--- src/rtl/cp0_pkg.sv ---
// Shared definitions for the CP0 block: register numbers, bit positions,
// exception codes and the EPC computation used on trap entry.
package cp0_pkg;

  localparam logic [4:0] REG_BADVADDR = 5'd8;
  localparam logic [4:0] REG_COUNT    = 5'd9;
  localparam logic [4:0] REG_COMPARE  = 5'd11;
  localparam logic [4:0] REG_SR       = 5'd12;
  localparam logic [4:0] REG_CAUSE    = 5'd13;
  localparam logic [4:0] REG_EPC      = 5'd14;
  localparam logic [4:0] REG_PRID     = 5'd15;

  localparam int SR_IE        = 0;
  localparam int SR_EXL       = 1;
  localparam int SR_IM_LO     = 8;
  localparam int CAUSE_BD     = 31;
  localparam int CAUSE_IP_LO  = 8;
  localparam int CAUSE_EXC_LO = 2;
  localparam int IP_TIMER     = 7;
  localparam int IP_HW_LO     = 2;

  typedef enum logic [4:0] {
    EXC_INT  = 5'd0,
    EXC_ADEL = 5'd4,
    EXC_ADES = 5'd5,
    EXC_SYS  = 5'd8,
    EXC_RI   = 5'd10,
    EXC_OV   = 5'd12
  } exc_code_e;

  // Restart address: a delay-slot instruction restarts at its branch.
  function automatic logic [31:0] epc_calc(input logic [29:0] pc_word, input logic bd);
    logic [31:0] base;
    base = {pc_word, 2'b00};
    return bd ? (base - 32'd4) : base;
  endfunction

  function automatic logic [31:0] sr_word(input logic ie, input logic exl, input logic [7:0] im);
    return {16'h0000, im, 6'b000000, exl, ie};
  endfunction

  function automatic logic [31:0] cause_word(input logic bd, input logic [7:0] ip, input logic [4:0] exc);
    return {bd, 15'h0000, ip, 1'b0, exc, 2'b00};
  endfunction

endpackage

--- src/rtl/cp0_timer_if.sv ---
// Pipeline-side bus of CP0: mtc0/mfc0 access, M-stage exception info,
// interrupt lines and the trap/eret return path.
interface cp0_timer_if #(
  parameter int NUM_HWINT = 5
);
  logic                 we;
  logic [4:0]           wr_addr;
  logic [31:0]          din;
  logic [4:0]           rd_addr;
  logic [31:0]          dout;
  logic [31:0]          pc;
  logic                 bd;
  logic                 exc_valid;
  logic [4:0]           exc_code;
  logic [31:0]          bad_vaddr;
  logic [NUM_HWINT-1:0] hw_int;
  logic                 eret;
  logic                 trap;
  logic [31:0]          epc_out;
  logic                 exl_out;

  modport master (
    output we, wr_addr, din, rd_addr, pc, bd, exc_valid, exc_code,
           bad_vaddr, hw_int, eret,
    input  dout, trap, epc_out, exl_out
  );

  modport slave (
    input  we, wr_addr, din, rd_addr, pc, bd, exc_valid, exc_code,
           bad_vaddr, hw_int, eret,
    output dout, trap, epc_out, exl_out
  );
endinterface

--- src/rtl/cp0_timer_unit.sv ---
// Count/Compare timer: prescaled Count, Compare, and the sticky timer
// interrupt flag. When disabled, all outputs read as zero.
module cp0_timer_unit #(
  parameter bit TIMER_EN  = 1'b1,
  parameter int COUNT_DIV = 2
) (
  input  logic        clk,
  input  logic        reset_n,
  input  logic        count_we,
  input  logic        compare_we,
  input  logic [31:0] din,
  output logic [31:0] count,
  output logic [31:0] compare,
  output logic        ti
);

  localparam int PW = (COUNT_DIV > 1) ? $clog2(COUNT_DIV) : 1;
  localparam logic [PW-1:0] PRESC_MAX = PW'(COUNT_DIV - 1);

  logic [PW-1:0] presc_r;
  logic [31:0]   count_r;
  logic [31:0]   compare_r;
  logic          ti_r;
  logic          eq_d_r;
  logic          tick_s;
  logic          eq_s;

  assign tick_s = (presc_r == PRESC_MAX);
  assign eq_s   = (count_r == compare_r);

  // Prescaler and Count; an mtc0 to Count restarts the prescale period.
  always_ff @(posedge clk or negedge reset_n) begin
    if (!reset_n) begin
      presc_r <= '0;
      count_r <= 32'h0000_0000;
    end else if (count_we) begin
      presc_r <= '0;
      count_r <= din;
    end else if (tick_s) begin
      presc_r <= '0;
      count_r <= count_r + 32'd1;
    end else begin
      presc_r <= presc_r + PW'(1);
    end
  end

  // Compare register.
  always_ff @(posedge clk or negedge reset_n) begin
    if (!reset_n) begin
      compare_r <= 32'h0000_0000;
    end else if (compare_we) begin
      compare_r <= din;
    end
  end

  // TI fires on the rising edge of Count==Compare. The edge history resets
  // high because both registers come out of reset equal, which must not
  // count as a match.
  always_ff @(posedge clk or negedge reset_n) begin
    if (!reset_n) begin
      eq_d_r <= 1'b1;
      ti_r   <= 1'b0;
    end else begin
      eq_d_r <= eq_s;
      if (compare_we) begin
        ti_r <= 1'b0;
      end else if (eq_s && !eq_d_r) begin
        ti_r <= 1'b1;
      end
    end
  end

  assign count   = TIMER_EN ? count_r   : 32'h0000_0000;
  assign compare = TIMER_EN ? compare_r : 32'h0000_0000;
  assign ti      = TIMER_EN ? ti_r      : 1'b0;

endmodule

--- src/rtl/cp0_timer.sv ---
// System coprocessor 0: SR/Cause/EPC/BadVAddr/PRId plus Count/Compare timer,
// interrupt prioritisation and the single trap request to the pipeline.
module cp0_timer
  import cp0_pkg::*;
#(
  parameter int          NUM_HWINT = 5,
  parameter bit          TIMER_EN  = 1'b1,
  parameter int          COUNT_DIV = 2,
  parameter logic [31:0] PRID      = 32'h0001_8000
) (
  input  logic       clk,
  input  logic       reset_n,
  cp0_timer_if.slave bus
);

  logic                 sr_ie_r;
  logic                 sr_exl_r;
  logic [7:0]           sr_im_r;
  logic                 cause_bd_r;
  logic [1:0]           cause_sw_r;
  logic [NUM_HWINT-1:0] cause_hw_r;
  logic [4:0]           cause_exc_r;
  logic [31:0]          epc_r;
  logic [31:0]          badvaddr_r;

  logic [31:0] count_s;
  logic [31:0] compare_s;
  logic        ti_s;
  logic [7:0]  ip_s;
  logic [7:0]  pend_s;
  logic        int_req_s;
  logic        exc_req_s;
  logic        trap_s;
  logic        load_bva_s;
  logic        wr_sr_s;
  logic        wr_cause_s;
  logic        wr_epc_s;
  logic        wr_count_s;
  logic        wr_compare_s;
  logic [31:0] dout_s;
  logic        unused_pc_s;

  assign unused_pc_s = ^bus.pc[1:0];

  assign wr_sr_s      = bus.we && (bus.wr_addr == REG_SR);
  assign wr_cause_s   = bus.we && (bus.wr_addr == REG_CAUSE);
  assign wr_epc_s     = bus.we && (bus.wr_addr == REG_EPC);
  assign wr_count_s   = bus.we && (bus.wr_addr == REG_COUNT);
  assign wr_compare_s = bus.we && (bus.wr_addr == REG_COMPARE);

  cp0_timer_unit #(
    .TIMER_EN  (TIMER_EN),
    .COUNT_DIV (COUNT_DIV)
  ) u_timer (
    .clk        (clk),
    .reset_n    (reset_n),
    .count_we   (wr_count_s),
    .compare_we (wr_compare_s),
    .din        (bus.din),
    .count      (count_s),
    .compare    (compare_s),
    .ti         (ti_s)
  );

  // Assemble Cause.IP from software bits, sampled hardware lines and TI.
  always_comb begin
    ip_s = 8'h00;
    ip_s[1:0] = cause_sw_r;
    for (int i = 0; i < NUM_HWINT; i++) begin
      ip_s[IP_HW_LO + i] = cause_hw_r[i];
    end
    ip_s[IP_TIMER] = ti_s;
  end

  assign pend_s     = ip_s & sr_im_r;
  assign int_req_s  = sr_ie_r && !sr_exl_r && (|pend_s);
  assign exc_req_s  = bus.exc_valid && !sr_exl_r;
  assign trap_s     = int_req_s || exc_req_s;
  assign load_bva_s = trap_s && !int_req_s &&
                      ((bus.exc_code == EXC_ADEL) || (bus.exc_code == EXC_ADES));

  // SR: trap entry beats eret, which beats a plain mtc0.
  always_ff @(posedge clk or negedge reset_n) begin
    if (!reset_n) begin
      sr_ie_r  <= 1'b0;
      sr_exl_r <= 1'b0;
      sr_im_r  <= 8'h00;
    end else if (trap_s) begin
      sr_exl_r <= 1'b1;
    end else if (bus.eret) begin
      sr_exl_r <= 1'b0;
    end else if (wr_sr_s) begin
      sr_ie_r  <= bus.din[SR_IE];
      sr_exl_r <= bus.din[SR_EXL];
      sr_im_r  <= bus.din[SR_IM_LO +: 8];
    end
  end

  // Cause: hardware lines sampled every cycle; trap beats the software-bit write.
  always_ff @(posedge clk or negedge reset_n) begin
    if (!reset_n) begin
      cause_hw_r  <= '0;
      cause_bd_r  <= 1'b0;
      cause_sw_r  <= 2'b00;
      cause_exc_r <= 5'd0;
    end else begin
      cause_hw_r <= bus.hw_int;
      if (trap_s) begin
        cause_bd_r  <= bus.bd;
        cause_exc_r <= int_req_s ? EXC_INT : bus.exc_code;
      end else if (wr_cause_s) begin
        cause_sw_r <= bus.din[CAUSE_IP_LO +: 2];
      end
    end
  end

  // EPC: trap beats mtc0; the low two bits are always stored as zero.
  always_ff @(posedge clk or negedge reset_n) begin
    if (!reset_n) begin
      epc_r <= 32'h0000_0000;
    end else if (trap_s) begin
      epc_r <= epc_calc(bus.pc[31:2], bus.bd);
    end else if (wr_epc_s) begin
      epc_r <= {bus.din[31:2], 2'b00};
    end
  end

  // BadVAddr only captures address-error exceptions.
  always_ff @(posedge clk or negedge reset_n) begin
    if (!reset_n) begin
      badvaddr_r <= 32'h0000_0000;
    end else if (load_bva_s) begin
      badvaddr_r <= bus.bad_vaddr;
    end
  end

  // mfc0 read mux; returns pre-write state.
  always_comb begin
    dout_s = 32'h0000_0000;
    case (bus.rd_addr)
      REG_BADVADDR: dout_s = badvaddr_r;
      REG_COUNT:    dout_s = count_s;
      REG_COMPARE:  dout_s = compare_s;
      REG_SR:       dout_s = sr_word(sr_ie_r, sr_exl_r, sr_im_r);
      REG_CAUSE:    dout_s = cause_word(cause_bd_r, ip_s, cause_exc_r);
      REG_EPC:      dout_s = epc_r;
      REG_PRID:     dout_s = PRID;
      default:      dout_s = 32'h0000_0000;
    endcase
  end

  assign bus.dout    = dout_s;
  assign bus.trap    = trap_s;
  assign bus.epc_out = epc_r;
  assign bus.exl_out = sr_exl_r;

endmodule

--- src/flat_wrapper.sv ---
// flat-port wrapper written by rule: the top's interface ports become plain ports
module cp0_timer_flat import cp0_pkg::*;
#(
  parameter int          NUM_HWINT = 5,
  parameter bit          TIMER_EN  = 1'b1,
  parameter int          COUNT_DIV = 2,
  parameter logic [31:0] PRID      = 32'h0001_8000
)
  (clk, reset_n, bus_we, bus_wr_addr, bus_din, bus_rd_addr, bus_pc, bus_bd, bus_exc_valid, bus_exc_code, bus_bad_vaddr, bus_hw_int, bus_eret, bus_dout, bus_trap, bus_epc_out, bus_exl_out);
  cp0_timer_if #(.NUM_HWINT(NUM_HWINT)) bus_i ();
  input  logic clk;
  input  logic reset_n;
  input wire logic [$bits(bus_i.we)-1:0] bus_we;
  input wire logic [$bits(bus_i.wr_addr)-1:0] bus_wr_addr;
  input wire logic [$bits(bus_i.din)-1:0] bus_din;
  input wire logic [$bits(bus_i.rd_addr)-1:0] bus_rd_addr;
  input wire logic [$bits(bus_i.pc)-1:0] bus_pc;
  input wire logic [$bits(bus_i.bd)-1:0] bus_bd;
  input wire logic [$bits(bus_i.exc_valid)-1:0] bus_exc_valid;
  input wire logic [$bits(bus_i.exc_code)-1:0] bus_exc_code;
  input wire logic [$bits(bus_i.bad_vaddr)-1:0] bus_bad_vaddr;
  input wire logic [$bits(bus_i.hw_int)-1:0] bus_hw_int;
  input wire logic [$bits(bus_i.eret)-1:0] bus_eret;
  output wire logic [$bits(bus_i.dout)-1:0] bus_dout;
  output wire logic [$bits(bus_i.trap)-1:0] bus_trap;
  output wire logic [$bits(bus_i.epc_out)-1:0] bus_epc_out;
  output wire logic [$bits(bus_i.exl_out)-1:0] bus_exl_out;
  assign bus_i.we = bus_we;
  assign bus_i.wr_addr = bus_wr_addr;
  assign bus_i.din = bus_din;
  assign bus_i.rd_addr = bus_rd_addr;
  assign bus_i.pc = bus_pc;
  assign bus_i.bd = bus_bd;
  assign bus_i.exc_valid = bus_exc_valid;
  assign bus_i.exc_code = bus_exc_code;
  assign bus_i.bad_vaddr = bus_bad_vaddr;
  assign bus_i.hw_int = bus_hw_int;
  assign bus_i.eret = bus_eret;
  assign bus_dout = bus_i.dout;
  assign bus_trap = bus_i.trap;
  assign bus_epc_out = bus_i.epc_out;
  assign bus_exl_out = bus_i.exl_out;
  cp0_timer #(.NUM_HWINT(NUM_HWINT), .TIMER_EN(TIMER_EN), .COUNT_DIV(COUNT_DIV), .PRID(PRID)) u_core (.clk(clk), .reset_n(reset_n), .bus(bus_i));
endmodule
--- config.mk ---
export PLATFORM = asap7
export DESIGN_NAME = cp0_timer_flat
export DESIGN_NICKNAME = d
export VERILOG_FILES = /design/src/rtl/cp0_pkg.sv /design/src/rtl/cp0_timer_if.sv /design/src/rtl/cp0_timer_unit.sv /design/src/rtl/cp0_timer.sv /design/src/flat_wrapper.sv
export SDC_FILE = /design/constraint.sdc
export NUM_CORES = 1
export LEC_CHECK = 0
export BUFFER_PORTS_ARGS = -buffer_cell BUFx2_ASAP7_75t_R
export CAP_MARGIN = 15
export CORE_UTILIZATION = 57
export CORNER = TC
export CTS_CLUSTER_SIZE = 28
export DETAILED_ROUTE_END_ITERATION = 6
export PLACE_DENSITY = 0.82
export SLEW_MARGIN = 20
export SYNTH_ARGS = -nofsm -noshare
export SYNTH_HDL_FRONTEND = slang
export SYNTH_SLANG_ARGS = --single-unit
export TNS_END_PERCENT = 100
--- constraint.sdc ---
# times in ps, capacitances in fF
create_clock -name clk -period 969 [get_ports clk]
set_clock_uncertainty 10 [all_clocks]
set_input_delay 242.25 -clock clk [delete_from_list [all_inputs] [get_ports clk]]
set_output_delay 242.25 -clock clk [all_outputs]
set_load 2 [all_outputs]
# Yosys cells after proc, flatten, opt, wreduce, memory -nomap -nowiden

Index checks and enable logic that the tools add are counted.

Register bits after elaboration: 154
Input bits: 122
Output and inout bits: 66
Logic and storage cells: 72

Add/subtract/negate cells: 3
Eq/ne operators: 15
Mux-type cells: 14
Bitwise logic cells: 3
Reduce and logical (&&, ||, !) cells: 23

Operator list:

| kind                                                                 | count |
|---|---|
| 32-bit case mux with 7 select lines                                  | 1 |
| 32-bit 2-to-1 mux                                                    | 5 |
| 5-bit by 4-bit == test with 1-bit output, second input constant      | 12 |
| 32-bit by 1-bit adder with 32-bit output, second input constant      | 1 |
| 32-bit == test                                                       | 1 |
| 32-bit by 3-bit subtractor with 32-bit output, second input constant | 1 |
| 1-bit logical AND                                                    | 11 |
| 5-bit by 3-bit == test with 1-bit output, second input constant      | 2 |
| 8-bit bitwise AND                                                    | 1 |
| 8-bit OR reduction                                                   | 1 |
| 1-bit 2-to-1 mux                                                     | 7 |
| 2-bit nonzero test                                                   | 3 |
| 5-bit 2-to-1 mux                                                     | 1 |
| 1-bit zero test                                                      | 3 |
| 3-bit AND reduction                                                  | 1 |
| 3-bit nonzero test                                                   | 1 |
| 1-bit logical OR                                                     | 2 |
| 1-bit NOT                                                            | 2 |
| 2-bit AND reduction                                                  | 1 |
| 1-bit adder, second input constant                                   | 1 |

# Logic depth before layout (Yosys ltp)

Gate-level depths: netlist of the first run.

Depth in word-level cells: 6
Gate-level depth with buffers: 8

# Hierarchy

From an unflattened synthesis of the first run, not the netlist that was laid out.

Cells, all modules: 1094
Area, all modules: 146.310 um2

By module, submodules not included:

| module         | instances | cells each | area each (um2) |
|---|---|---|---|
| cp0_timer      | 1         | 684        | 89.317 |
| cp0_timer_unit | 1         | 410        | 56.993 |

# Worst setup path before layout of the first run

Ideal clock, no wire load.

Kind: input-to-output
Start: input bus_rd_addr[1]
End: output bus_dout[11]
Arrival time: 466.7 ps
Slack: 250.1 ps
Stages: 7
Buffers on the path: 3
Cells stage by stage: BUFx2 -> OR2x2 -> BUFx3 -> OR4x1 -> BUFx2 -> OA222x2 -> NAND2x1

Cells in the longest elaborated chain, start to end: 2

Ends and longest elaborated chain:

| element                                  | line               | text |
|---|---|---|
| start, declared                          | flat_wrapper.sv:16 | `input wire logic [$bits(bus_i.rd_addr)-1:0] bus_rd_addr;` |
| 5-bit by 4-bit == test with 1-bit output | cp0_timer.sv:140   | `case (bus.rd_addr)` |
| 32-bit case mux with 7 select lines (*)  | cp0_timer.sv:140   |  |
| end, declared                            | flat_wrapper.sv:24 | `output wire logic [$bits(bus_i.dout)-1:0] bus_dout;` |

Mark *: on every way between the ends. The rest lies on a longest branch, timed or not.

# Worst setup path after layout of the first run

Start: input bus_rd_addr[1]
End: output bus_dout[31]

The elaborated chain is that of the path after synthesis.

==> results of run 1 <==
## stage by stage
stage                     setup WS, ps  util (%)  cell area, µm²
after CTS                          142      68.2             164
after global routing               127      68.6             165
after detailed placement           142      66.1             159
final                              140      68.6             165
after floorplan                    250         -             146
after global placement             144      66.1             159
## synth_stat cells, drive strengths merged, types with 4 or more instances
library cell / number / area (µm²)
NAND2: 91 / 7.96
DFFASRHQN: 152 / 57.6
BUF: 65 / 4.87
OAI22: 22 / 3.21
AND3: 8 / 0.700
OR2: 20 / 1.75
OA222: 15 / 2.62
AO22: 25 / 3.34
OR4: 48 / 4.90
NOR3: 4 / 0.642
OR5: 19 / 2.22
AND2: 34 / 2.97
NOR2: 43 / 3.76
OAI21: 21 / 2.45
XNOR2: 17 / 2.73
INV: 72 / 3.15
AOI21: 21 / 2.45
AO21: 76 / 6.65
OA211: 45 / 5.25
OA21: 54 / 5.51
OR3: 43 / 3.76
XOR2: 45 / 7.22
OA22: 18 / 2.62
## worst max-delay path, cell delays in order
cell and delay (ps):
BUFx2 39, INVx1 67, OR5x1 109, OA22x2 44, OA211x2 39, INVx1 10, BUFx2 21
## logic make-up (layout without fill, tap and decap cells)
kind of cell / after synthesis / count (layout) / share of synthesized area (%)
buf+inv: 137 / 298 / 5.75
flops: 152 / 152 / 41.3
other cells: 2 / 154 / 0.0627
simple gates: 316 / 316 / 21.1
xor+xnor: 62 / 62 / 7.13
compound gates: 299 / 299 / 24.7
## power breakdown
| part | leakage [nW] | switching (mW) | total, mW | internal [mW] |
|---|---|---|---|---|
| Clock | 7.17 | 0.0785 | 0.168 | 0.0898 |
| Sequential | 27.6 | 0.0724 | 0.326 | 0.254 |
| Combinational | 80.6 | 0.123 | 0.276 | 0.153 |
| Total | 115 | 0.274 | 0.771 | 0.497 |
## state kept, by name, summed over array words and instances (netlist names)
name                    count
u_core.u_timer.count       32
u_core.cause_sw_r           2
u_core.bus.exl_out          1
u_core.cause_hw_r           5
u_core.u_timer.eq_d_r       1
u_core.u_timer.ti           1
u_core.u_timer.presc_r      1
u_core.u_timer.compare     32
u_core.sr_im_r              8
u_core.bus.epc_out         30
u_core.cause_exc_r          5
u_core.sr_ie_r              1
u_core.badvaddr_r          32
u_core.cause_bd_r           1
## final timing paths
| kind | from | cells past startpoint | slack, ps | to |
|---|---|---|---|---|
| max in group asynchronous | reset_n | 3 | 644 | u_core.badvaddr_r[29] |
| worst min-delay path | u_core.cause_bd_r | 1 | 49 | u_core.cause_bd_r |
| worst max-delay path | bus_rd_addr[1] | 7 | 140 | bus_dout[31] |
| min in group asynchronous | reset_n | 2 | 165 | u_core.bus.epc_out[6] |
| worst max register to register | u_core.bus.exl_out | 8 | 508 | u_core.sr_im_r[1] |
| worst min register to register | u_core.cause_bd_r | 1 | 49 | u_core.cause_bd_r |
## layer usage
metal  part of all wire, %  up-vias  wire [µm]
M1                       -     3900          -
M2                      34     5985       1210
M3                      46     1077       1630
M4                      16      125        585
M5                     4.1        2        145
M6                       0        2          0
M7                       0        -          0
## cell type report
class | count | area [µm²] | area share, %
clock buffer | 20 | 3.92 | 2.38
tap | 114 | 3.32 | 2.02
multi-input combinational | 677 | 73.8 | 44.8
timing repair buffer | 194 | 15.0 | 9.12
sequential | 152 | 57.6 | 35.0
tie | 154 | 6.74 | 4.09
inverter | 72 | 3.16 | 1.92
clock inverter | 12 | 1.12 | 0.681
==> impl_metrics.yaml, run 1 <==
outcome:
  outcome: "complete, no violations"
place:
  hpwlAfterDp_mm: 2.68
  dp.cells: 1361
  gp_congestion: 0.599
  numPortBuffers: 183
detailed_routing:
  wire_per_inst_um: 2.56
  vias: 11100
  drc: 0
  viasPerCell: 7.95
  drt_iter0_markers: 253
  drt-total-wl_mm: 3.57
  first_pass_iters: 4
  drtAntennaViolNets: 0
timing:
  maxSlewHeadroom_pct: 28.3
  min_period_over_period_pct: 85.6
  slew_viol_final: 0
  timing.hold.ws_ps: 49.4
  hold_violations: 0
  finalSetupViolCount: 0
  setup_tns_ps: 0
  grt_setup_unrepaired: "no"
  max_freq_mhz: 1210
  worst_pin_slew_ps: 230
  min_period_ps: 829
die:
  design.die.area_um2: 311
  start_util_pct: 58.1
  core_um2: 240
  die-width_um: 17.6
  rows: 57
  io_pins: 188
  chipHeight_um: 17.6
pwr:
  power_mw: 0.771
  ir_drop_mv: 2.00
  power_density_mw_per_mm2: 4680
  p_leak_nw: 115
clock_tree:
  clock-root-buffer: "BUFx4"
  clk_latency_ps: 86
  clockBufferDepth: 2
  clkTransAtPathRegs_ps: 17
  cts_setup_buffers: 0
  clkSinkCount: 152
  cts_repair_resize_count: 0
  cts_made_buffers: 17
  htreeDepth: 4
  cts_tree: "built"
  holdBufCountCts: 0
worst_setup_path:
  crit_type: "primary input to output port"
  end_kind: "output port"
  worst_setup_path_start_kind: "primary input"
  crit_fanout: 19
  cp.arrival_ps: 577
  crit_required_ps: 717
job:
  maxCapViolations: 0
grt:
  grt_use_total_pct: 13.8
  top_usage_layer: "M2"
  grt_max_degree: 92
  grt_pass1_wl_mm: 5.34
  m4_usage_pct: 4.08
  grt-ovfl-total: 0
  grt_use_m2_pct: 35.2
  use_m3_pct: 25.4
  grt_pass1_vias: 9792
logic_synthesis:
  synth_area_per_cell_um2: 0.144
  syn_inst: 968
  yosysUniqueCellTypes: 33
  ys.warnings.count: 1
  syn-cell-area_um2: 140
  ys.flop_type: "DFFASRHQNx1"
  synth-seq-cells: 152
  seq_area_frac_synth_pct: 41.3
  async_flop_share_pct: 100
final_layout:
  final_common_cell: "BUFx2"
  drive_gt1_share_pct: 37.5
  area_growth_pct: 18.1
  antenna_cells: 0
  fin_nets: 1390
  layout_common_cells: "182 x BUFx2, 152 x DFFASRHQNx1, 152 x TIEHIx1"
  finalNonFillerCells: 1395
  fill_cells: 1303
min_path:
  hold_path_class: "flip-flop to flip-flop"
Power figures use the tool's default switching activity.
==> run 2: changes to the inputs <==
SYNTH_HIERARCHICAL = 1   (was unset)
SYNTH_MINIMUM_KEEP_SIZE = 0   (was unset)
==> run 2 against run 1 <==
  * Clock power barely moved
  * Non-clock buffer count fell by 1
  * Power is 3.4% lower
  * Final cell count is 8.6% higher
  * First-iteration DRC count is 24% higher
  * Hold slack better by 3.5 ps
  * Synthesized cell count increased by 13%
  * Count of clock-buffer cells in the layout did not move
  * Wire length is 11% higher
==> impl_metrics.yaml, run 2 <==
worst_setup_path:
  critPathTopFamily: "simple AND/OR/NAND/NOR gates"
  crit_path_frequent_cell: "BUFx2"
  worst_setup_path_start_kind: "primary input"
  slowest_delay_ps: 138
  crit_type: "primary input to output port"
  cp_num_buf_inv: 3
  crit_slowest_cell: "AND5x1"
  crit_fanout: 32
  end_kind: "output port"
  cp.arrival_ps: 542
  worstPathCellList: "BUFx2, INVx1, AND5x1, AOI221x1, NAND2x1, BUFx2"
  crit_required_ps: 717
logic_synthesis:
  seq_area_frac_synth_pct: 39.4
  ys.flop_type: "DFFASRHQNx1"
  async_flop_share_pct: 100
  synth-seq-cells: 152
  synth.most_common_cell: "INVx1"
  synth_top_area_share_pct: 39.4
  ys.warnings.count: 34
  yosysTopAreaCell: "DFFASRHQNx1"
  yosysUniqueCellTypes: 45
  syn-cell-area_um2: 146
  synth_area_per_cell_um2: 0.134
  yosys-top-cells-count: "171 x INVx1, 152 x DFFASRHQNx1, 111 x AO21x1, 65 x BUFx2, 59 x AND3x1"
  syn_inst: 1094
  ys_top_cells_by_area: "DFFASRHQNx1 39%, AO21x1 6.6%, INVx1 5.1%, XNOR2x2 4.6%, OR4x1 3.9%"
timing:
  grt_setup_unrepaired: "no"
  worst_pin_slew_ps: 253
  max_freq_mhz: 1260
  hold_violations: 0
  min_period_ps: 794
  setup_tns_ps: 0
  finalSetupViolCount: 0
  min_period_over_period_pct: 82.0
  maxSlewHeadroom_pct: 21.0
  slew_viol_final: 0
outcome:
  outcome: "complete, no violations"
detailed_routing:
  vias: 12300
  dr_wl_m3_mm: 1.92
  first_pass_iters: 4
  drt-total-wl_mm: 3.98
  m2Wirelength_mm: 1.24
  viasPerCell: 8.09
  wire_per_inst_um: 2.63
  drt_iter0_markers: 313
  drc: 0
  drtAntennaViolNets: 0
  route.m4.wl_um: 661
clock_tree:
  cts_tree: "built"
  cts_repair_resize_count: 0
  clock-root-buffer: "BUFx4"
  clockBufferDepth: 2
  clkSinkCount: 152
  cts_made_buffers: 17
  clk_latency_ps: 86
  clkTransAtPathRegs_ps: 16
  holdBufCountCts: 0
  cts_setup_buffers: 0
  htreeDepth: 4
pwr:
  p_comb_share_pct: 37.5
  seqPwrFrac_pct: 39.9
  switchingPower_mw: 0.272
  clkPwrFrac_pct: 22.7
  p_leak_nw: 123
  ir_drop_mv: 2.56
  netSwitchingFraction_pct: 36.5
  p_int_mw: 0.472
  power_density_mw_per_mm2: 4360
grt:
  grt_use_total_pct: 14.5
  grt_pass1_vias: 10700
  grt_pass1_wl_mm: 5.91
  grt-ovfl-total: 0
  grt_max_degree: 80
final_layout:
  multi_input_area_um2: 75.4
  layout_common_cells: "182 x BUFx2, 171 x INVx1, 152 x DFFASRHQNx1, 152 x TIEHIx1, 110 x AO21x1"
  regArea_um2: 57.6
  fill_cells: 1354
  final_common_cell: "BUFx2"
  area_growth_pct: 16.7
  drive_gt1_share_pct: 31.6
  finalNonFillerCells: 1515
  antenna_cells: 0
  fin_nets: 1506
place:
  dp.cells: 1479
  hpwlAfterDp_mm: 3.04
  numPortBuffers: 183
  gp_congestion: 0.610
die:
  core_um2: 255
  io_pins: 188
  chipHeight_um: 18.0
  die-width_um: 18.0
  design.die.area_um2: 325
  rows: 59
  start_util_pct: 57.5
min_path:
  hold_path_class: "flip-flop to flip-flop"
job:
  maxCapViolations: 0
[run 2: cell count changes in the layout (fill, tap and decap cells not counted), sizes merged, moves of 18 or more]
cell,delta
AND3,+51
AND4,+24
AO21,+36
AO222,+18
INV,+99
NAND2,-66
OA211,-36
XNOR2,+32
XOR2,-35
[run 2: power by group through the flow]
| stage | logic [mW] | clock network, mW | registers [mW] |
|---|---|---|---|
| final | 0.279 | 0.169 | 0.297 |
| after global routing | 0.290 | 0.173 | 0.300 |
| after CTS | 0.275 | 0.168 | 0.296 |
| after detailed placement | 0.274 | 0 | 0.299 |
| after global placement | 0.272 | 0 | 0.298 |
| after floorplan | 0.220 | 0 | 0.284 |
[run 2: layout make-up]
cell class                 count  share of cell area [%]
inverter                     172                    4.41
sequential                   152                    33.7
multi-input combinational    694                    44.2
tie                          154                    3.94
clock inverter                12                   0.768
tap                          118                    2.02
timing repair buffer         193                    8.65
clock buffer                  20                    2.30
[run 2: kinds of logic (layout without fill, tap and decap cells)]
logic type,count (synthesis),in the layout,synth area share [%]
other,3,154,0.0897
XOR/XNOR,59,59,6.54
buffers and inverters,245,397,8.99
flip-flops,152,152,39.4
AO/OA/AOI/OAI,271,271,21.3
AND/OR/NAND/NOR,364,364,23.7
[run 2: per-layer routing]
metal	global-route usage, %	part of all wire (%)	vias to the layer above
M2	34.9	31	6552
M6	0	0.075	0
M5	3.90	3.9	2
M7	0	0	-
M4	4.45	17	147
M3	28.3	48	1311
M1	-	-	4250
[run 2: path summary, 6_finish.rpt]
check	slack (ps)	from	cells after the start	to
worst max-delay path	175	bus_rd_addr[2]	6	bus_dout[9]
worst min-delay path	53	u_core/sr_im_r[1]	1	u_core/sr_im_r[1]
worst max register to register	483	u_core/sr_im_r[3]	6	u_core/badvaddr_r[0]
worst min register to register	53	u_core/sr_im_r[1]	1	u_core/sr_im_r[1]
max in group asynchronous	625	reset_n	2	u_core/bus.epc_out[18]
min in group asynchronous	161	reset_n	1	u_core/u_timer/count[25]
[run 2: worst reg2reg max path: cells and delay by family (launching register included)]
family	cells	stage delay (ps)
AND/OR/NAND/NOR	1	166
AO/OA/AOI/OAI	4	155
flip-flops	1	74
buffers and inverters	1	59
[run 2: metrics by stage]
stage / instance area (µm²) / power, mW / hold slack [ps] / util (%) / setup WS (ps)
2_1_floorplan: 153 / 0.504 / 48.8 / - / 302
3_3_place_gp: 165 / 0.569 / 52.0 / 64.7 / 189
3_5_place_dp: 165 / 0.573 / 53.0 / 64.7 / 186
4_1_cts: 170 / 0.739 / 52.5 / 66.7 / 186
5_1_grt: 171 / 0.762 / 53.7 / 67.1 / 167
6_report: 171 / 0.744 / 53.0 / 67.1 / 175
==> run 3: changes to the inputs <==
CORE_UTILIZATION = 52   (was 57)
PLACE_DENSITY = 0.79   (was 0.82)
clock period = 675 ps   (was 969 ps; I/O delays follow)
==> run 3 against run 2 <==
  * Critical path depth grew 1
  * Final area is essentially flat
  * First-iteration DRC count grew 18%
  * Clock power grew 39%
  * Wire length grew 0.98%
  * Register-to-register slack lost 250 ps
  * Hold slack lost 0.46 ps
  * Setup slack lost 110 ps
  * Count of clock-buffer cells in the layout grew 5
  * Sequential share of layout area is essentially flat
  * Critical path type unchanged
==> impl_metrics.yaml, run 3 (synthesis results as in run 2) <==
detailed_routing:
  drt-total-wl_mm: 4.02
  viasPerCell: 8.11
  first_pass_iters: 4
  drtAntennaViolNets: 0
  drt_iter0_markers: 368
  drc: 0
  wire_per_inst_um: 2.64
  vias: 12400
pwr:
  netSwitchingFraction_pct: 35.9
  p_leak_nw: 123
  seqPwrFrac_pct: 40.1
  switchingPower_mw: 0.381
  p_comb_share_pct: 37.8
  ir_drop_mv: 2.17
  power_density_mw_per_mm2: 6220
  clkPwrFrac_pct: 22.1
  p_int_mw: 0.681
timing:
  maxSlewHeadroom_pct: 20.2
  max_freq_mhz: 1650
  hold_violations: 0
  setup_tns_ps: 0
  timing.hold.ws_ps: 52.5
  grt_setup_unrepaired: "no"
  slew_viol_final: 0
  finalSetupViolCount: 0
  min_period_ps: 606
  min_period_over_period_pct: 89.7
  worst_slack_ps: 69.3
  worst_pin_slew_ps: 255
grt:
  grt_use_total_pct: 13.6
  grt_pass1_wl_mm: 5.87
  grt_max_degree: 79
  grt-ovfl-total: 0
  grt_pass1_vias: 10700
die:
  core_um2: 276
  start_util_pct: 53.1
  die-width_um: 18.8
  rows: 61
  design.die.area_um2: 352
  chipHeight_um: 18.8
  io_pins: 188
clock_tree:
  cts_setup_buffers: 0
  cts_tree: "built"
  clockBufferDepth: 2
  clock-root-buffer: "BUFx4"
  cts_made_buffers: 17
  holdBufCountCts: 0
  clkTransAtPathRegs_ps: 16
  clk_latency_ps: 85
  cts_repair_resize_count: 0
  htreeDepth: 4
  clkSinkCount: 152
final_layout:
  area_growth_pct: 16.7
  fin_nets: 1512
  final_common_cell: "BUFx2"
  drive_gt1_share_pct: 31.9
  antenna_cells: 0
  layout_common_cells: "187 x BUFx2, 171 x INVx1, 152 x DFFASRHQNx1, 152 x TIEHIx1, 110 x AO21x1"
  final_util_pct: 61.9
  final_cell_area_um2: 171
worst_setup_path:
  worst_setup_path_start_kind: "primary input"
  cp.arrival_ps: 427
  end_kind: "output port"
  crit_fanout: 13
  crit_type: "primary input to output port"
  crit_required_ps: 496
place:
  dp_slack_ps: 75.8
  placed_cell_area_um2: 166
  hpwlAfterDp_mm: 3.08
  numPortBuffers: 183
  gp_congestion: 0.591
min_path:
  hold_path_class: "flip-flop to flip-flop"
outcome:
  outcome: "complete, no violations"
job:
  maxCapViolations: 0
run 3: cell types whose count changed in the layout (fill, tap and decap cells not counted), sizes merged:
cell	delta
INV	-5
BUF	+11
CKINVDC	-1
run 3: worst paths after layout:
| kind | from | to | slack, ps | cells after the start |
|---|---|---|---|---|
| setup / recovery | bus_rd_addr[2] | bus_dout[25] | 69 | 7 |
| min in group asynchronous | reset_n | u_core/cause_exc_r[1] | 93 | 1 |
| hold / removal | u_core/sr_im_r[5] | u_core/sr_im_r[5] | 52 | 1 |
| hold reg to reg | u_core/sr_im_r[5] | u_core/sr_im_r[5] | 52 | 1 |
| setup reg to reg | u_core/sr_im_r[1] | u_core/badvaddr_r[24] | 237 | 8 |
| max in group asynchronous | reset_n | u_core/u_timer/count[25] | 403 | 2 |
run 3: layout make-up:
| cell class | count | area [µm²] |
|---|---|---|
| fillers | 1441 | 105 |
| well taps | 122 | 3.56 |
| flip-flops and latches | 152 | 57.6 |
| tie cells | 154 | 6.74 |
| repair buffers | 199 | 15.1 |
| multi-input cells | 694 | 75.4 |
| clock inverters | 6 | 0.481 |
| clock buffers | 25 | 4.32 |
| inverters | 172 | 7.54 |
run 3: stage by stage:
step,power [mW],std cells
2_1_floorplan,0.723,1245
3_5_place_dp,0.824,1490
6_report,1.06,1524
5_1_grt,1.09,1524
4_1_cts,1.05,1521
3_3_place_gp,0.820,1490
run 3: routing by layer:
metal	wire [µm]	vias up	track usage [%]
M1	-	4260	-
M2	1290	6610	32.5
M3	1860	1334	25.7
M4	684	155	4.94
M5	183	4	4.32
M6	1	0	0
M7	0	-	0
run 3: power by group through the flow:
stage	sequential (mW)	combinational [mW]	clock, mW
final	0.425	0.401	0.235
after global routing	0.430	0.417	0.242
after CTS	0.424	0.398	0.234
after detailed placement	0.428	0.396	0
after global placement	0.427	0.393	0
after floorplan	0.408	0.315	0
run 3: worst max-delay path, stage by stage:
cell and delay [ps]:
BUFx2 17, INVx1 18, OR5x1 103, BUFx3 55
NOR2x1 18, OR2x2 21, BUFx2 20
